<file path="config.mk">
export PLATFORM = ihp-sg13g2
export DESIGN_NAME = fetch_unit
export DESIGN_NICKNAME = d
export VERILOG_FILES = /design/src/rtl/fetch_unit_pkg.sv /design/src/rtl/fetch_unit_next_pc.sv /design/src/rtl/fetch_unit.sv
export SDC_FILE = /design/constraint.sdc
export NUM_CORES = 1
export LEC_CHECK = 0
export BUFFER_PORTS_ARGS = -buffer_cell sg13g2_buf_2
export CAP_MARGIN = 20
export CORE_MARGIN = 17
export CORE_UTILIZATION = 35
export DETAILED_ROUTE_END_ITERATION = 10
export GPL_TIMING_DRIVEN = 1
export SKIP_LAST_GASP = 1
export SYNTH_ARGS = -nofsm -noshare
export SYNTH_HDL_FRONTEND = slang
export SYNTH_HIERARCHICAL = 1
export SYNTH_SLANG_ARGS = --single-unit
</file>
<file path="constraint.sdc">
create_clock -name clk -period 4.4 [get_ports clk]
set_clock_uncertainty 0.15 [all_clocks]
set_input_delay 0.66 -clock clk [delete_from_list [all_inputs] [get_ports clk]]
set_output_delay 0.66 -clock clk [all_outputs]
set_load 0.01 [all_outputs]
</file>
<file path="src/rtl/fetch_unit_pkg.sv">
// fetch_unit_pkg
// Declarations shared by the fetch unit and the control decoder:
//   - fetch FSM state encoding
//   - default reset PC
//   - opcode constants
//   - small PC arithmetic helpers
package fetch_unit_pkg;

  typedef enum logic [0:0] {
    S_REQ  = 1'b0,  // requesting a word from instruction memory
    S_HOLD = 1'b1   // holding a word until decode accepts it
  } fetch_state_t;

  localparam logic [31:0] RESET_PC_DEFAULT = 32'h0000_0000;
  localparam logic [31:0] INSTR_BYTES      = 32'd4;

  localparam logic [5:0] OP_RTYPE = 6'b000000;
  localparam logic [5:0] OP_LW    = 6'b100011;
  localparam logic [5:0] OP_SW    = 6'b101011;
  localparam logic [5:0] OP_BEQ   = 6'b000100;

  // Word offset to byte offset. Bits shifted out of the top are
  // intentionally lost, because PC arithmetic wraps modulo 2^32.
  function automatic logic [31:0] word_offset(input logic [31:0] off);
    return {off[29:0], 2'b00};
  endfunction

  // Extract the opcode field of an instruction word.
  function automatic logic [5:0] opcode_of(input logic [31:0] word);
    return word[31:26];
  endfunction

endpackage

</file>
<file path="src/rtl/fetch_unit_next_pc.sv">
// fetch_unit_next_pc
// Combinational next-PC selection for the fetch unit.
// Inputs:
//   pc_instr      - address the current instruction was fetched from
//   branch_taken  - branch & zero for that instruction
//   branch_offset - sign-extended word offset
// Output:
//   next_pc       - pc_instr + 4, or pc_instr + 4 + (branch_offset << 2) when taken
module fetch_unit_next_pc
  import fetch_unit_pkg::*;
(
  input  logic [31:0] pc_instr,
  input  logic        branch_taken,
  input  logic [31:0] branch_offset,
  output logic [31:0] next_pc
);

  logic [31:0] seq_pc_s;

  // Sequential or branch target; every add wraps naturally at 32 bits.
  always_comb begin
    seq_pc_s = pc_instr + INSTR_BYTES;
    if (branch_taken) begin
      next_pc = seq_pc_s + word_offset(branch_offset);
    end else begin
      next_pc = seq_pc_s;
    end
  end

endmodule

</file>
<file path="src/rtl/fetch_unit.sv">
// fetch_unit
// Two-state instruction fetch.
// The unit requests the word at PC from instruction memory, then holds the
// returned word in the instruction register until decode accepts it. On
// acceptance it computes the next PC, taking a branch if needed, and counts
// the instruction.
// Ports:
//   clk, reset                   - clock, synchronous active-high reset
//   imem_req/imem_addr           - memory read request and word byte address
//   imem_ack/imem_data           - memory response
//   instr_valid/instr_ready      - handshake with decode
//   instr, op, pc_instr          - held instruction, its opcode, and its fetch address
//   branch, zero, branch_offset  - branch resolution, sampled on the handshake only
//   fetch_count                  - number of accepted instructions (wraps)
module fetch_unit
  import fetch_unit_pkg::*;
#(
  parameter logic [31:0] RESET_PC = RESET_PC_DEFAULT
) (
  input  logic        clk,
  input  logic        reset,
  output logic        imem_req,
  output logic [31:0] imem_addr,
  input  logic        imem_ack,
  input  logic [31:0] imem_data,
  output logic        instr_valid,
  input  logic        instr_ready,
  output logic [31:0] instr,
  output logic [5:0]  op,
  output logic [31:0] pc_instr,
  input  logic        branch,
  input  logic        zero,
  input  logic [31:0] branch_offset,
  output logic [31:0] fetch_count
);

  fetch_state_t state_r;
  logic         imem_req_r;
  logic         instr_valid_r;
  logic [31:0]  pc_r;
  logic [31:0]  instr_r;
  logic [31:0]  pc_instr_r;
  logic [31:0]  fetch_count_r;
  logic [31:0]  next_pc_s;
  logic         branch_taken_s;

  // Branch qualifier. It only matters when the handshake occurs.
  always_comb begin
    branch_taken_s = branch & zero;
  end

  fetch_unit_next_pc u_next_pc (
    .pc_instr      (pc_instr_r),
    .branch_taken  (branch_taken_s),
    .branch_offset (branch_offset),
    .next_pc       (next_pc_s)
  );

  // Fetch FSM with registered request/valid flags and datapath registers.
  // Reset is checked first, so it overrides any ack or handshake in the
  // same cycle.
  always_ff @(posedge clk) begin
    if (reset) begin
      state_r       <= S_REQ;
      imem_req_r    <= 1'b1;
      instr_valid_r <= 1'b0;
      pc_r          <= RESET_PC;
      instr_r       <= 32'h0000_0000;
      pc_instr_r    <= 32'h0000_0000;
      fetch_count_r <= 32'h0000_0000;
    end else begin
      case (state_r)
        S_REQ: begin
          if (imem_ack) begin
            instr_r       <= imem_data;
            pc_instr_r    <= pc_r;
            state_r       <= S_HOLD;
            imem_req_r    <= 1'b0;
            instr_valid_r <= 1'b1;
          end else begin
            state_r <= S_REQ;
          end
        end
        S_HOLD: begin
          if (instr_ready) begin
            pc_r          <= next_pc_s;
            fetch_count_r <= fetch_count_r + 32'd1;
            state_r       <= S_REQ;
            imem_req_r    <= 1'b1;
            instr_valid_r <= 1'b0;
          end else begin
            state_r <= S_HOLD;
          end
        end
        default: begin
          state_r       <= S_REQ;
          imem_req_r    <= 1'b1;
          instr_valid_r <= 1'b0;
        end
      endcase
    end
  end

  assign imem_req    = imem_req_r;
  assign imem_addr   = pc_r;
  assign instr_valid = instr_valid_r;
  assign instr       = instr_r;
  assign op          = opcode_of(instr_r);
  assign pc_instr    = pc_instr_r;
  assign fetch_count = fetch_count_r;

endmodule

</file>
* After elaboration in Yosys (flattened, before gate mapping)
Cells that the tools add are included.
Storage, ports and cells: register bits 131, bits in latches 0, RAM bits 0, ROM bits 0, output and inout bits 136, word-level logic and storage cells 27, memories kept 0
Cells by class: $add $sub $neg 3, multiply operators 0, div/mod/pow operators 0, order comparisons 0, equal/unequal tests 2, shift operators 0, muxes and demuxes 10, bitwise gates (word level) 2, reduce and logical (&&, ||, !) cells 3
Operators by type and width (count):
- 32-bit by 1-bit adder with 32-bit output (second input constant) | 1
- 32-bit by 3-bit adder with 32-bit output (second input constant) | 1
- 32-bit adder | 1
- 32-bit two-way mux | 1
- 1-bit two-way mux | 6
- 1-bit one-hot mux with 2 select lines | 3
- 2-bit AND reduction | 3
- 2-bit inequality test (second input constant) | 2
- 1-bit AND | 1
- 1-bit NOT | 1

* Depth between registers and ports, before layout
Gate-level depths: netlist (run 1).
depth in word-level cells 3, mapped depth 22

* Modules after synthesis
Netlist (run 1), hierarchy kept.
By module, submodules not included:
- fetch_unit | times used 1, cells each 633, area each 10897.3 µm², sequential area each 6417.5 µm²
- fetch_unit_next_pc | times used 1, cells each 736, area each 7402.3 µm², sequential area each 0.0 µm²

* Least setup slack after synthesis (run 1)
OpenSTA, ideal clock, no wires.
path type input to register, start point input branch_offset[3], end point register pc_r[31] (netlist: imem_addr[31]), arrival time 2.648 ns, required time 4.124 ns, path slack 1.476 ns, cell stages on the path 18, path buffers 1, path through buf_1 a21o_1 a221oi_1 a221oi_1 a221oi_1 nor4_2 o21ai_1 a21oi_1 o21ai_1 o21ai_1 nor2b_1 a21oi_1 o21ai_1 a21oi_1 o21ai_1 xnor2_1 nand2_1 a21oi_1
On the way: longest elaborated chain between the ends 2
Ends and longest elaborated chain:
- start, declared | RTL line fetch_unit.sv:33 | input logic [31:0] branch_offset,
- 32-bit adder | RTL line fetch_unit_next_pc.sv:24 | next_pc = seq_pc_s + word_offset(branch_offset);
- 32-bit two-way mux | RTL line fetch_unit_next_pc.sv:23 | if (branch_taken) begin
- via next_pc_s[31] | RTL line fetch_unit.sv:44 | logic [31:0] next_pc_s;
- end signal, assigned | RTL line fetch_unit.sv:86 | pc_r <= next_pc_s;
- end, declared | RTL line fetch_unit.sv:40 | logic [31:0] pc_r;
The timed path passes the listed nets, and every way through them passes these cells. A chain may end at the register's enable or synchronous reset.

* Worst setup path after layout (run 1)
start point register pc_instr_r[4] (netlist: pc_instr[4]), end point register pc_r[31] (netlist: imem_addr[31])
On the way: longest elaborated chain between the ends 3
Ends and longest elaborated chain:
- start, declared | RTL line fetch_unit.sv:42 | logic [31:0] pc_instr_r;
- start signal, assigned | RTL line fetch_unit.sv:76 | pc_instr_r <= pc_r;
- 32-bit by 3-bit adder with 32-bit output * | RTL line fetch_unit_next_pc.sv:22 | seq_pc_s = pc_instr + INSTR_BYTES;
- 32-bit adder | RTL line fetch_unit_next_pc.sv:24
- 32-bit two-way mux * | RTL line fetch_unit_next_pc.sv:23
- via next_pc_s[31] | RTL line fetch_unit.sv:44
Mark *: on every way through the listed nets, which the timed path passes. The rest lies on a longest branch.

==> results of run 1 <==
## cell families (layout without fill, tap and decap cells)
family | Yosys count | count (layout) | synth area share
AOI/OAI and AO/OA | 306 | 306 | 0.162
xor gates and xnor gates | 112 | 112 | 0.0888
buffers and inverters | 171 | 417 | 0.0767
DFF | 131 | 131 | 0.351
muxes | 25 | 25 | 0.0248
other | 1 | 131 | 0.000397
and+or+nand+nor | 623 | 623 | 0.296
## routing by layer
metal	global-route usage	vias up	routed length [um]
Metal1	-	5326	-
Metal2	0.215	4696	24100
Metal3	0.130	273	19100
Metal4	0.00106	0	1370
Metal5	0	-	0
## worst reg2reg max path, stage delays in order, from the launching register on
cell             delay [ns]
sg13g2_dfrbpq_1        0.18
sg13g2_buf_1           0.17
sg13g2_and3_2          0.23
sg13g2_buf_1           0.16
sg13g2_nand3_1         0.32
sg13g2_buf_1           0.20
sg13g2_o21ai_1         0.14
sg13g2_a221oi_1        0.12
sg13g2_a21o_1          0.14
sg13g2_a221oi_1        0.23
sg13g2_a21oi_1         0.16
sg13g2_a21oi_1         0.14
sg13g2_o21ai_1         0.17
sg13g2_a22oi_1         0.17
sg13g2_o21ai_1         0.12
sg13g2_and2_1          0.10
sg13g2_o21ai_1         0.11
sg13g2_a21oi_1         0.09
sg13g2_o21ai_1         0.14
sg13g2_xnor2_1         0.12
sg13g2_nand2_1         0.06
sg13g2_a21oi_1         0.08
## power by group
part | switching [uW] | internal [uW]
logic | 144 | 83.1
clock network | 473 | 1080
registers | 10.7 | 1640
## synthesized netlist by cell type
cell type / number / area (um2)
sg13g2_nand2_1: 280 / 2030
sg13g2_a21oi_1: 169 / 1530
sg13g2_dfrbpq_1: 131 / 6420
sg13g2_buf_1: 102 / 740
sg13g2_nor2_1: 89 / 646
sg13g2_o21ai_1: 89 / 807
sg13g2_xnor2_1: 84 / 1220
sg13g2_inv_1: 43 / 234
sg13g2_nand3_1: 41 / 372
sg13g2_nor3_1: 31 / 281
sg13g2_xor2_1: 28 / 406
sg13g2_mux2_1: 25 / 454
sg13g2_nand2b_1: 24 / 218
sg13g2_a221oi_1: 22 / 319
sg13g2_and2_1: 22 / 200
sg13g2_nor2b_1: 22 / 200
sg13g2_nand4_1: 20 / 218
sg13g2_or2_1: 20 / 181
sg13g2_a21o_1: 13 / 165
sg13g2_a22oi_1: 13 / 141
sg13g2_nor3_2: 11 / 180
sg13g2_and4_1: 10 / 145
sg13g2_buf_8: 10 / 236
sg13g2_nor4_1: 10 / 109
sg13g2_nor4_2: 10 / 218
sg13g2_and3_1: 9 / 114
sg13g2_buf_4: 9 / 131
sg13g2_or3_1: 9 / 114
sg13g2_buf_2: 7 / 63.5
sg13g2_nand3b_1: 5 / 63.5
sg13g2_or3_2: 3 / 43.5
sg13g2_nor2_2: 2 / 21.8
sg13g2_or4_1: 2 / 29.0
sg13g2_and3_2: 1 / 12.7
sg13g2_and4_2: 1 / 16.3
sg13g2_or2_2: 1 / 10.9
sg13g2_tiehi: 1 / 7.26
## flip-flops by register name (all words and copies together), names as in the netlist
name / count
instr_valid: 1
fetch_count: 32
instr: 32
pc_instr: 32
imem_req: 1
state_r: 1
imem_addr: 32
## per-stage QoR
stage / cell area [um2] / cells
final: 22300 / 1745
after global routing: 22300 / 1745
after CTS: 22300 / 1745
after detailed placement: 20800 / 1693
after global placement: 20800 / 1693
after floorplan: 19200 / 1499
## worst min path at each step
stage                   to  slack [ns]  cells past startpoint
3_3_place_gp     instr[11]        0.14                      2
5_1_grt        pc_instr[4]        0.11                      2
4_1_cts          instr[25]        0.15                      2
3_5_place_dp     instr[25]        0.14                      2
6_report         instr[14]        0.15                      2
2_1_floorplan     instr[0]        0.15                      2
## area by class of cell
cell class	count	area, um2
clock buffers	49	1500
clock inverters	3	16.3
fillers	3234	28500
inverters	43	234
multi-input cells	1066	10500
flip-flops and latches	131	6420
tie cells	131	951
repair buffers	322	2710
==> run summary, run 1 <==
===============================================================================================
Outcome .......................................................................... finished, violations left
Violated checks .................................................................. max-fanout violations
Hold-fix buffers at CTS ..........................................................            0
Maximum operating frequency ......................................................      278 MHz
FF-to-FF setup slack .............................................................      0.80 ns
Antenna-violating nets left ......................................................            0
Crit Reg-Reg Startpoint ..........................................................  pc_instr[4]
Pwr dens .........................................................................   154 nW/um2
Pre-CTS setup slack ..............................................................     0.838 ns
Share of synthesized area occupied by flip-flops and latches .....................        0.351
Routed wirelength normalized by instance count ...................................      25.5 um
Flip-flop and latch count after synthesis ........................................          131
Leakage power ....................................................................      1.88 uW
Final Hold Fails .................................................................            0
Number of warnings printed during yosys synthesis ................................            4
Clock Root Buffer ................................................................ sg13g2_buf_8
Dominant delay contributor by cell family on the critical path ................... compound AO/OA/AOI/OAI gates
Placeable core area ..............................................................    50800 um2
Ant. Diodes ......................................................................            0
Initial antenna violation count ..................................................            0
Nature of the critical path endpoint .............................................     register
Cell area after synthesis ........................................................    18300 um2
Residual DRC count ...............................................................            0
DPL Wire Length ..................................................................     35500 um
Endpoints failing setup ..........................................................            0
Post-CTS Repair Setup Buffers ....................................................            0
Standard-cell rows ...............................................................           59
Aggregate global routing overflow ................................................            0
Clock input transition at the sequential cells of the worst setup and hold paths .      0.03 ns
Post-Route WL ....................................................................     44600 um
Global-route total usage across every layer ......................................       0.0841
Cells traversed along the worst timing path ...................................... buf_1 -> and3_2 -> buf_1 -> nand3_1 -> buf_1 -> o21ai_1 -> a221oi_1 -> a21o_1 -> a221oi_1 -> a21oi_1 -> a21oi_1 -> o21ai_1 -> a22oi_1 -> o21ai_1 -> and2_1 -> o21ai_1 -> a21oi_1 -> o21ai_1 -> xnor2_1 -> nand2_1 -> a21oi_1
Net count, final .................................................................         1814
Smallest hold slack ..............................................................     0.146 ns
Max-cap check violation count ....................................................            0
Average cell area after synthesis ................................................     13.4 um2
Maximum clock insertion buffer count .............................................            3
Gate count after technology mapping ..............................................         1369
Crit path launch type ............................................................     register
Number of buffer and inverter instances along the worst setup path ...............            3
Max-fanout violation count .......................................................            1
Area Growth Syn to Fin ...........................................................        21.9%
Final slew viol count ............................................................            0
TritonCTS clock tree .............................................................        built
Fin worst setup slack ............................................................     0.798 ns
Maximum resistive drop on vdd ....................................................    0.00585 V
Worst setup path category ........................................................ register to register
First drt pass iteration count ...................................................            5
First-iteration detailed-routing DRC count .......................................          643
CP Capture Point ................................................................. imem_addr[31]
Headroom to the max-slew limit ...................................................        0.735
Critical register-to-register path endpoint ...................................... imem_addr[31]
Fraction of the core area covered by cells at the end of the flow ................        0.439
Count of H-tree levels built during CTS ..........................................            5
Starting Density .................................................................        0.360
Gp weighted congestion ...........................................................        0.555
RSZ-0062 raised after global routing .............................................        false
Launch point of the critical path ................................................  pc_instr[4]
Unique masters post-synth ........................................................           37
Final total power ................................................................      3430 uW
Fin Setup TNS ....................................................................         0 ns
Number of placed I/O pins ........................................................          206
Hold crit path type .............................................................. register to register
Number of global-route vias before repair ........................................        10121
Worst Min Path Start .............................................................    instr[14]
Maximum fanout along the worst path ..............................................            8
N_taps ...........................................................................            0
Die boundary height ..............................................................       263 um
Clock latency at the later pin of the worst-skew pair ............................      0.38 ns
Buffers added on ports ...........................................................          203
Logic depth of the worst register-to-register path ...............................           21
Most common cell after layout, fill and taps aside ............................... sg13g2_nand2_1
Area enclosed by the die boundary ................................................    69000 um2
Most used cells in the layout excluding fill and tap cells ....................... sg13g2_nand2_1 (280), sg13g2_buf_2 (203), sg13g2_a21oi_1 (169), sg13g2_dfrbpq_1 (131), sg13g2_tiehi (131)
Data arrival time at the worst-slack endpoint ....................................      3.70 ns
Time the worst path needs with I/O delays and setup ..............................      3.60 ns
Final critical-path share of the clock period ....................................        0.819
Worst Max-Slew Pin Slew ..........................................................     0.665 ns
Largest net degree at the start of global routing ................................           17
Fraction of layout instances using a drive strength above 1 ......................        0.161
Num Clock Sinks ..................................................................          131
Overall die width ................................................................       263 um
Global-route wire length before repair ...........................................     68800 um
CTS buffer count .................................................................           49
Slowest stage cell, crit path .................................................... sg13g2_nand3_1
Most used cell, CP ............................................................... sg13g2_o21ai_1
Slowest cell delay on critical path ..............................................      0.32 ns
Number of logic stages on the critical path including buffering ..................           21
Via count ........................................................................        10295
Required time at the worst-slack endpoint ........................................      4.50 ns
Routed via count divided by cell count ...........................................         5.90
CTS-repair resized insts .........................................................            0
===============================================================================================
Power figures use the tool's default switching activity.
==> inputs of run 2 (changes only) <==
clock period = 3.6 ns   (was 4.4 ns; I/O delays follow)
==> run summary, run 2 (synthesis gave the netlist of run 1 again) <==
===============================================================================================
Net count, final .................................................................         1840   was 1814
Fraction of the core area covered by cells at the end of the flow ................        0.442   was 0.439
TritonCTS clock tree .............................................................        built   unchanged
Hold crit path type .............................................................. register to register   unchanged
Sw power .........................................................................       764 uW   was 627 uW
Buffers added on ports ...........................................................          203   unchanged
Metal4 layer wire length in the routed design ....................................      1230 um   was 1370 um
Worst setup path category ........................................................ register to register   unchanged
Largest net degree at the start of global routing ................................           17   unchanged
Area of all sequential standard cells ............................................     6420 um2   unchanged
First-iteration detailed-routing DRC count .......................................          674   was 643
Max-fanout violation count .......................................................            1   unchanged
Pre-CTS setup slack ..............................................................     0.213 ns   was 0.838 ns
Number of filler instances in the final layout ...................................         3217   was 3234
Outcome .......................................................................... finished, violations left   unchanged
Area Growth Syn to Fin ...........................................................        23.0%   was 21.9%
Pwr dens .........................................................................   186 nW/um2   was 154 nW/um2
Smallest hold slack ..............................................................     0.143 ns   was 0.146 ns
RSZ-0062 raised after global routing .............................................         true   was false
Total length of routed Metal3 wires ..............................................     19400 um   was 19100 um
Switching power share of the total ...............................................        0.182   was 0.183
Maximum operating frequency ......................................................      298 MHz   was 278 MHz
Worst Max-Slew Pin Slew ..........................................................     0.507 ns   was 0.665 ns
Post-Route WL ....................................................................     44800 um   was 44600 um
Number of placed I/O pins ........................................................          206   unchanged
Part of the total power dissipated in sequential elements ........................        0.482   about the same
Combinational fraction of design power ...........................................        0.067   was 0.066
Logic depth of the worst register-to-register path ...............................           20   was 21
Initial antenna violation count ..................................................            0   unchanged
Antenna-violating nets left ......................................................            0   unchanged
Required time at the worst-slack endpoint ........................................      3.69 ns   was 4.50 ns
Final critical-path share of the clock period ....................................        0.932   was 0.819
Clock latency at the later pin of the worst-skew pair ............................      0.37 ns   was 0.38 ns
Cell internal power dissipation ..................................................      3430 uW   was 2810 uW
Max-cap check violation count ....................................................            0   unchanged
DPL Wire Length ..................................................................     35800 um   was 35500 um
Ant. Diodes ......................................................................            0   unchanged
Endpoints failing setup ..........................................................            0   unchanged
CP Capture Point ................................................................. imem_addr[31]   unchanged
Maximum resistive drop on vdd ....................................................    0.00493 V   was 0.00585 V
FF-to-FF setup slack .............................................................      0.25 ns   was 0.80 ns
Leakage power ....................................................................      1.87 uW   was 1.88 uW
Clock power share ................................................................        0.451   was 0.452
Critical register-to-register path endpoint ...................................... imem_addr[31]   unchanged
Most common cell after layout, fill and taps aside ............................... sg13g2_nand2_1   unchanged
Metal2 Wirelength ................................................................     24100 um   about the same
Data arrival time at the worst-slack endpoint ....................................      3.45 ns   was 3.70 ns
Headroom to the max-slew limit ...................................................        0.798   was 0.735
Num Clock Sinks ..................................................................          131   unchanged
Fraction of layout instances using a drive strength above 1 ......................        0.161   about the same
Crit Reg-Reg Startpoint ..........................................................  pc_instr[8]   was pc_instr[4]
Launch point of the critical path ................................................  pc_instr[8]   was pc_instr[4]
Global-route total usage across every layer ......................................       0.0840   was 0.0841
First drt pass iteration count ...................................................            5   unchanged
Violated checks .................................................................. max-fanout violations   unchanged
N_taps ...........................................................................            0   unchanged
Via count ........................................................................        10412   was 10295
CTS buffer count .................................................................           49   unchanged
Clock Root Buffer ................................................................ sg13g2_buf_8   unchanged
Final Hold Fails .................................................................            0   unchanged
Nature of the critical path endpoint .............................................     register   unchanged
Overall die width ................................................................       263 um   unchanged
CTS-repair resized insts .........................................................            0   unchanged
Residual DRC count ...............................................................            0   unchanged
Most used cells in the layout excluding fill and tap cells ....................... sg13g2_nand2_1 (280), sg13g2_buf_2 (206), sg13g2_a21oi_1 (169), sg13g2_buf_1 (141)   was sg13g2_nand2_1 (280), sg13g2_buf_2 (203), sg13g2_a21oi_1 (169), sg13g2_dfrbpq_1 (131), sg13g2_tiehi (131)
Maximum clock insertion buffer count .............................................            3   unchanged
Global-route wire length before repair ...........................................     69300 um   was 68800 um
Area taken by multi-input logic gates ............................................    10500 um2   unchanged
Area enclosed by the die boundary ................................................    69000 um2   unchanged
Gp weighted congestion ...........................................................        0.561   was 0.555
Number of global-route vias before repair ........................................        10255   was 10121
Crit path launch type ............................................................     register   unchanged
Standard-cell rows ...............................................................           59   unchanged
Placeable core area ..............................................................    50800 um2   unchanged
Clock input transition at the sequential cells of the worst setup and hold paths .      0.02 ns   was 0.03 ns
Maximum fanout along the worst path ..............................................            8   unchanged
Starting Density .................................................................        0.360   unchanged
Die boundary height ..............................................................       263 um   unchanged
Time the worst path needs with I/O delays and setup ..............................      3.35 ns   was 3.60 ns
Routed via count divided by cell count ...........................................         5.88   was 5.90
Final slew viol count ............................................................            0   unchanged
Fin worst setup slack ............................................................     0.245 ns   was 0.798 ns
Count of H-tree levels built during CTS ..........................................            5   unchanged
Aggregate global routing overflow ................................................            0   unchanged
Routed wirelength normalized by instance count ...................................      25.3 um   was 25.5 um
===============================================================================================
-- run 2: changes by cell type in the layout (fill, tap and decap cells not counted), sizes merged --
| cell | previous run | this run |
|---|---|---|
| buf | 371 | 397 |
-- run 2: worst min path at each step --
stage	cells after the start	start	slack, ns	endpoint
floorplan	2	instr[0]	0.15	instr[0]
global placement	2	instr[0]	0.14	instr[0]
detailed placement	2	instr[25]	0.14	instr[25]
CTS	2	instr[25]	0.15	instr[25]
global route	3	imem_data[28]	0.15	instr[28]
finish	2	instr[25]	0.14	instr[25]
-- run 2: area by class of cell --
| type | count | area share |
|---|---|---|
| tie cells | 131 | 0.0423 |
| clock buffers | 49 | 0.0668 |
| repair buffers | 348 | 0.129 |
| clock inverters | 3 | 0.000726 |
| multi-input cells | 1066 | 0.465 |
| flip-flops and latches | 131 | 0.285 |
| inverters | 43 | 0.0104 |
-- run 2: what timing repair did --
item                       in CTS  in global routing
setup endpoints to repair       0                  3
hold endpoints to repair        0                  0
hold buffers                    0                  0
setup buffers                   0                  9
-- run 2: routing by layer --
layer   global-route usage  share of wire  up-vias
Metal2               0.212           0.54     4753
Metal1                   -              -     5393
Metal3               0.132           0.43      262
Metal4            0.000249          0.027        4
Metal5                   0         0.0011        -
-- run 2: metrics by stage --
step                std cells  instance area (um2)  setup TNS (ns)  total power, uW
floorplan                1499                19200               0             2210
global placement         1710                20900               0             2310
detailed placement       1710                20900               0             2310
CTS                      1762                22400               0             4220
global route             1771                22500         -0.0298             4330
finish                   1771                22500               0             4190
-- run 2: power groups by stage --
stage               combinational [uW]  sequential, uW  clock (uW)
finish                             280            2020        1890
CTS                                277            2020        1920
detailed placement                 276            2040           0
floorplan                          171            2040           0
global route                       311            2020        2000
global placement                   271            2040           0
-- run 2: critical path, stage by stage, from the launching register on --
cell and delay, ns:
sg13g2_dfrbpq_1 0.26, sg13g2_and4_1 0.26, sg13g2_nand4_1 0.13, sg13g2_buf_1 0.22, sg13g2_buf_1 0.15, sg13g2_nor3_2 0.18
sg13g2_mux2_1 0.16, sg13g2_nor2_1 0.03, sg13g2_or3_1 0.19, sg13g2_o21ai_1 0.15, sg13g2_a21oi_1 0.11, sg13g2_o21ai_1 0.26
sg13g2_a22oi_1 0.17, sg13g2_o21ai_1 0.16, sg13g2_and2_1 0.13, sg13g2_o21ai_1 0.07, sg13g2_and3_1 0.09, sg13g2_o21ai_1 0.11
sg13g2_xnor2_1 0.12, sg13g2_nand2_1 0.06, sg13g2_a21oi_1 0.06
==> inputs of run 3 (changes only) <==
REMOVE_ABC_BUFFERS = 1   (was not set)
clock period = 3 ns   (was 3.6 ns; I/O delays follow)
==> run summary, run 3 (synthesis gave the netlist of run 1 again) <==
===============================================================================================
Logic depth of the worst register-to-register path ...............................           27   was 20
Slowest stage cell, crit path .................................................... sg13g2_a221oi_1   was sg13g2_dfrbpq_1
Maximum fanout along the worst path ..............................................            4   was 8
Post-Route WL ....................................................................     46600 um   was 44800 um
Outcome .......................................................................... finished, violations left   unchanged
Most used cells in the layout excluding fill and tap cells ....................... sg13g2_nand2_1 (277), sg13g2_buf_2 (231), sg13g2_buf_1 (224), sg13g2_a21oi_1 (161), sg13g2_tiehi (131)   was sg13g2_nand2_1 (280), sg13g2_buf_2 (206), sg13g2_a21oi_1 (169), sg13g2_buf_1 (141)
Residual DRC count ...............................................................            0   unchanged
First-iteration detailed-routing DRC count .......................................          734   was 674
Global-route total usage across every layer ......................................       0.0859   was 0.0840
Pwr dens .........................................................................   214 nW/um2   was 186 nW/um2
Data arrival time at the worst-slack endpoint ....................................      3.18 ns   was 3.45 ns
Gp weighted congestion ...........................................................        0.544   was 0.561
Slowest cell delay on critical path ..............................................      0.24 ns   was 0.26 ns
Violated checks .................................................................. max-fanout violations, negative setup slack   was max-fanout violations
Final slew viol count ............................................................            0   unchanged
Overall die width ................................................................       263 um   unchanged
Pre-CTS setup slack ..............................................................    -0.173 ns   was 0.213 ns
Top routing layer in use .........................................................       Metal4   was Metal5
Maximum resistive drop on vdd ....................................................    0.00741 V   was 0.00493 V
N_taps ...........................................................................            0   unchanged
TritonCTS clock tree .............................................................        built   unchanged
Area enclosed by the die boundary ................................................    69000 um2   unchanged
Routed wirelength normalized by instance count ...................................      24.7 um   was 25.3 um
Fraction of layout instances using a drive strength above 1 ......................        0.185   was 0.161
Most used cell, CP ............................................................... sg13g2_buf_1   was sg13g2_o21ai_1
Filler-free cell count of the finished design ....................................         1887   was 1771
Final critical-path share of the clock period ....................................         1.03   was 0.932
Worst setup path category ........................................................ register to register   unchanged
Placeable core area ..............................................................    50800 um2   unchanged
Die boundary height ..............................................................       263 um   unchanged
Crit path launch type ............................................................     register   unchanged
Smallest hold slack ..............................................................     0.103 ns   was 0.143 ns
Largest net degree at the start of global routing ................................           17   unchanged
Global-route wire length before repair ...........................................     70700 um   was 69300 um
Number of placed I/O pins ........................................................          206   unchanged
Nature of the critical path endpoint .............................................     register   unchanged
Via count ........................................................................        10762   was 10412
Aggregate global routing overflow ................................................            0   unchanged
CTS buffer count .................................................................           49   unchanged
Num Clock Sinks ..................................................................          131   unchanged
Starting Density .................................................................        0.360   unchanged
Final Hold Fails .................................................................            0   unchanged
Most common cell after layout, fill and taps aside ............................... sg13g2_nand2_1   unchanged
Placed cell count ................................................................         1788   was 1710
Time the worst path needs with I/O delays and setup ..............................      3.09 ns   was 3.35 ns
Ant. Diodes ......................................................................            0   unchanged
Max-cap check violation count ....................................................            0   unchanged
Hold crit path type .............................................................. primary input to register   was register to register
Clock latency at the later pin of the worst-skew pair ............................      0.37 ns   about the same
Headroom to the max-slew limit ...................................................        0.824   was 0.798
Required time at the worst-slack endpoint ........................................      3.09 ns   was 3.69 ns
Final total power ................................................................      5060 uW   was 4190 uW
Antenna-violating nets left ......................................................            0   unchanged
Fin Setup TNS ....................................................................    -0.140 ns   was 0 ns
First drt pass iteration count ...................................................            4   was 5
DPL Wire Length ..................................................................     36900 um   was 35800 um
Worst Max-Slew Pin Slew ..........................................................     0.440 ns   was 0.507 ns
Endpoints failing setup ..........................................................            2   was 0
Max-fanout violation count .......................................................            1   unchanged
WHS Path Cells ...................................................................            3   was 2
Clock input transition at the sequential cells of the worst setup and hold paths .      0.03 ns   was 0.02 ns
Area Growth Syn to Fin ...........................................................        29.1%   was 23.0%
Clock Root Buffer ................................................................ sg13g2_buf_8   unchanged
Standard-cell rows ...............................................................           59   unchanged
Maximum clock insertion buffer count .............................................            3   unchanged
RSZ-0062 raised after global routing .............................................         true   unchanged
Leakage power ....................................................................      1.80 uW   was 1.87 uW
Total length of routed Metal3 wires ..............................................     19700 um   was 19400 um
Metal2 Wirelength ................................................................     25600 um   was 24100 um
Routed via count divided by cell count ...........................................         5.70   was 5.88
Buffers added on ports ...........................................................          203   unchanged
Number of filler instances in the final layout ...................................         3186   was 3217
Metal4 layer wire length in the routed design ....................................      1270 um   was 1230 um
Count of H-tree levels built during CTS ..........................................            5   unchanged
Initial antenna violation count ..................................................            0   unchanged
Hold-fix buffers at CTS ..........................................................            0   unchanged
Number of global-route vias before repair ........................................        10421   was 10255
Maximum operating frequency ......................................................      324 MHz   was 298 MHz
Net count, final .................................................................         1956   was 1840
Fin worst setup slack ............................................................   -0.0889 ns   was 0.245 ns
===============================================================================================
## run 3: cell count changes in the layout (fill, tap and decap cells not counted), sizes merged
cell	before	now
buf	397	513
## run 3: path summary, 6_finish.rpt
kind                       from            end  slack, ns
setup / recovery    pc_instr[2]  imem_addr[25]      -0.09
hold / removal    imem_data[26]      instr[26]       0.10
setup reg to reg    pc_instr[2]  imem_addr[25]      -0.09
hold reg to reg       instr[10]      instr[10]       0.14
## run 3: cell type report
type / count / area [um2] / area share
Clock buffer: 49 / 1500 / 0.0637
Clock inverter: 3 / 16.3 / 0.000691
Inverter: 43 / 234 / 0.00991
Multi-Input combinational cell: 1066 / 10600 / 0.449
Sequential cell: 131 / 6430 / 0.272
Tie cell: 131 / 951 / 0.0402
Timing Repair Buffer: 464 / 3880 / 0.164
## run 3: power by group
part | total (uW) | internal, uW | switching, uW
clock | 2280 | 1580 | 700
combinational | 347 | 129 | 217
sequential | 2430 | 2410 | 15.4
## run 3: critical path: cells and delay by family (launching register included)
kind	cells	cell delay [ns]
DFF	1	0.19
and+or+nand+nor	7	0.48
xor gates and xnor gates	2	0.19
buffers and inverters	11	1.00
AOI/OAI and AO/OA	7	0.98
## run 3: per-layer routing
| layer | up-vias | global-route usage |
|---|---|---|
| Metal1 | 5610 | - |
| Metal2 | 4907 | 0.220 |
| Metal3 | 245 | 0.132 |
| Metal4 | 0 | 0.000311 |
| Metal5 | - | 0 |
## run 3: through the flow
| stage | cell area (um2) | util |
|---|---|---|
| after floorplan | 18100 | - |
| after global placement | 21500 | 0.424 |
| after detailed placement | 21500 | 0.424 |
| after CTS | 23200 | 0.455 |
| after global routing | 23600 | 0.465 |
| final | 23600 | 0.465 |
## run 3: repair_timing
action,4_1_cts,5_1_grt
setup endpoints to repair,2,9
pin swaps,5,41
setup buffers,11,37
hold endpoints to repair,0,0
resized for setup,0,40
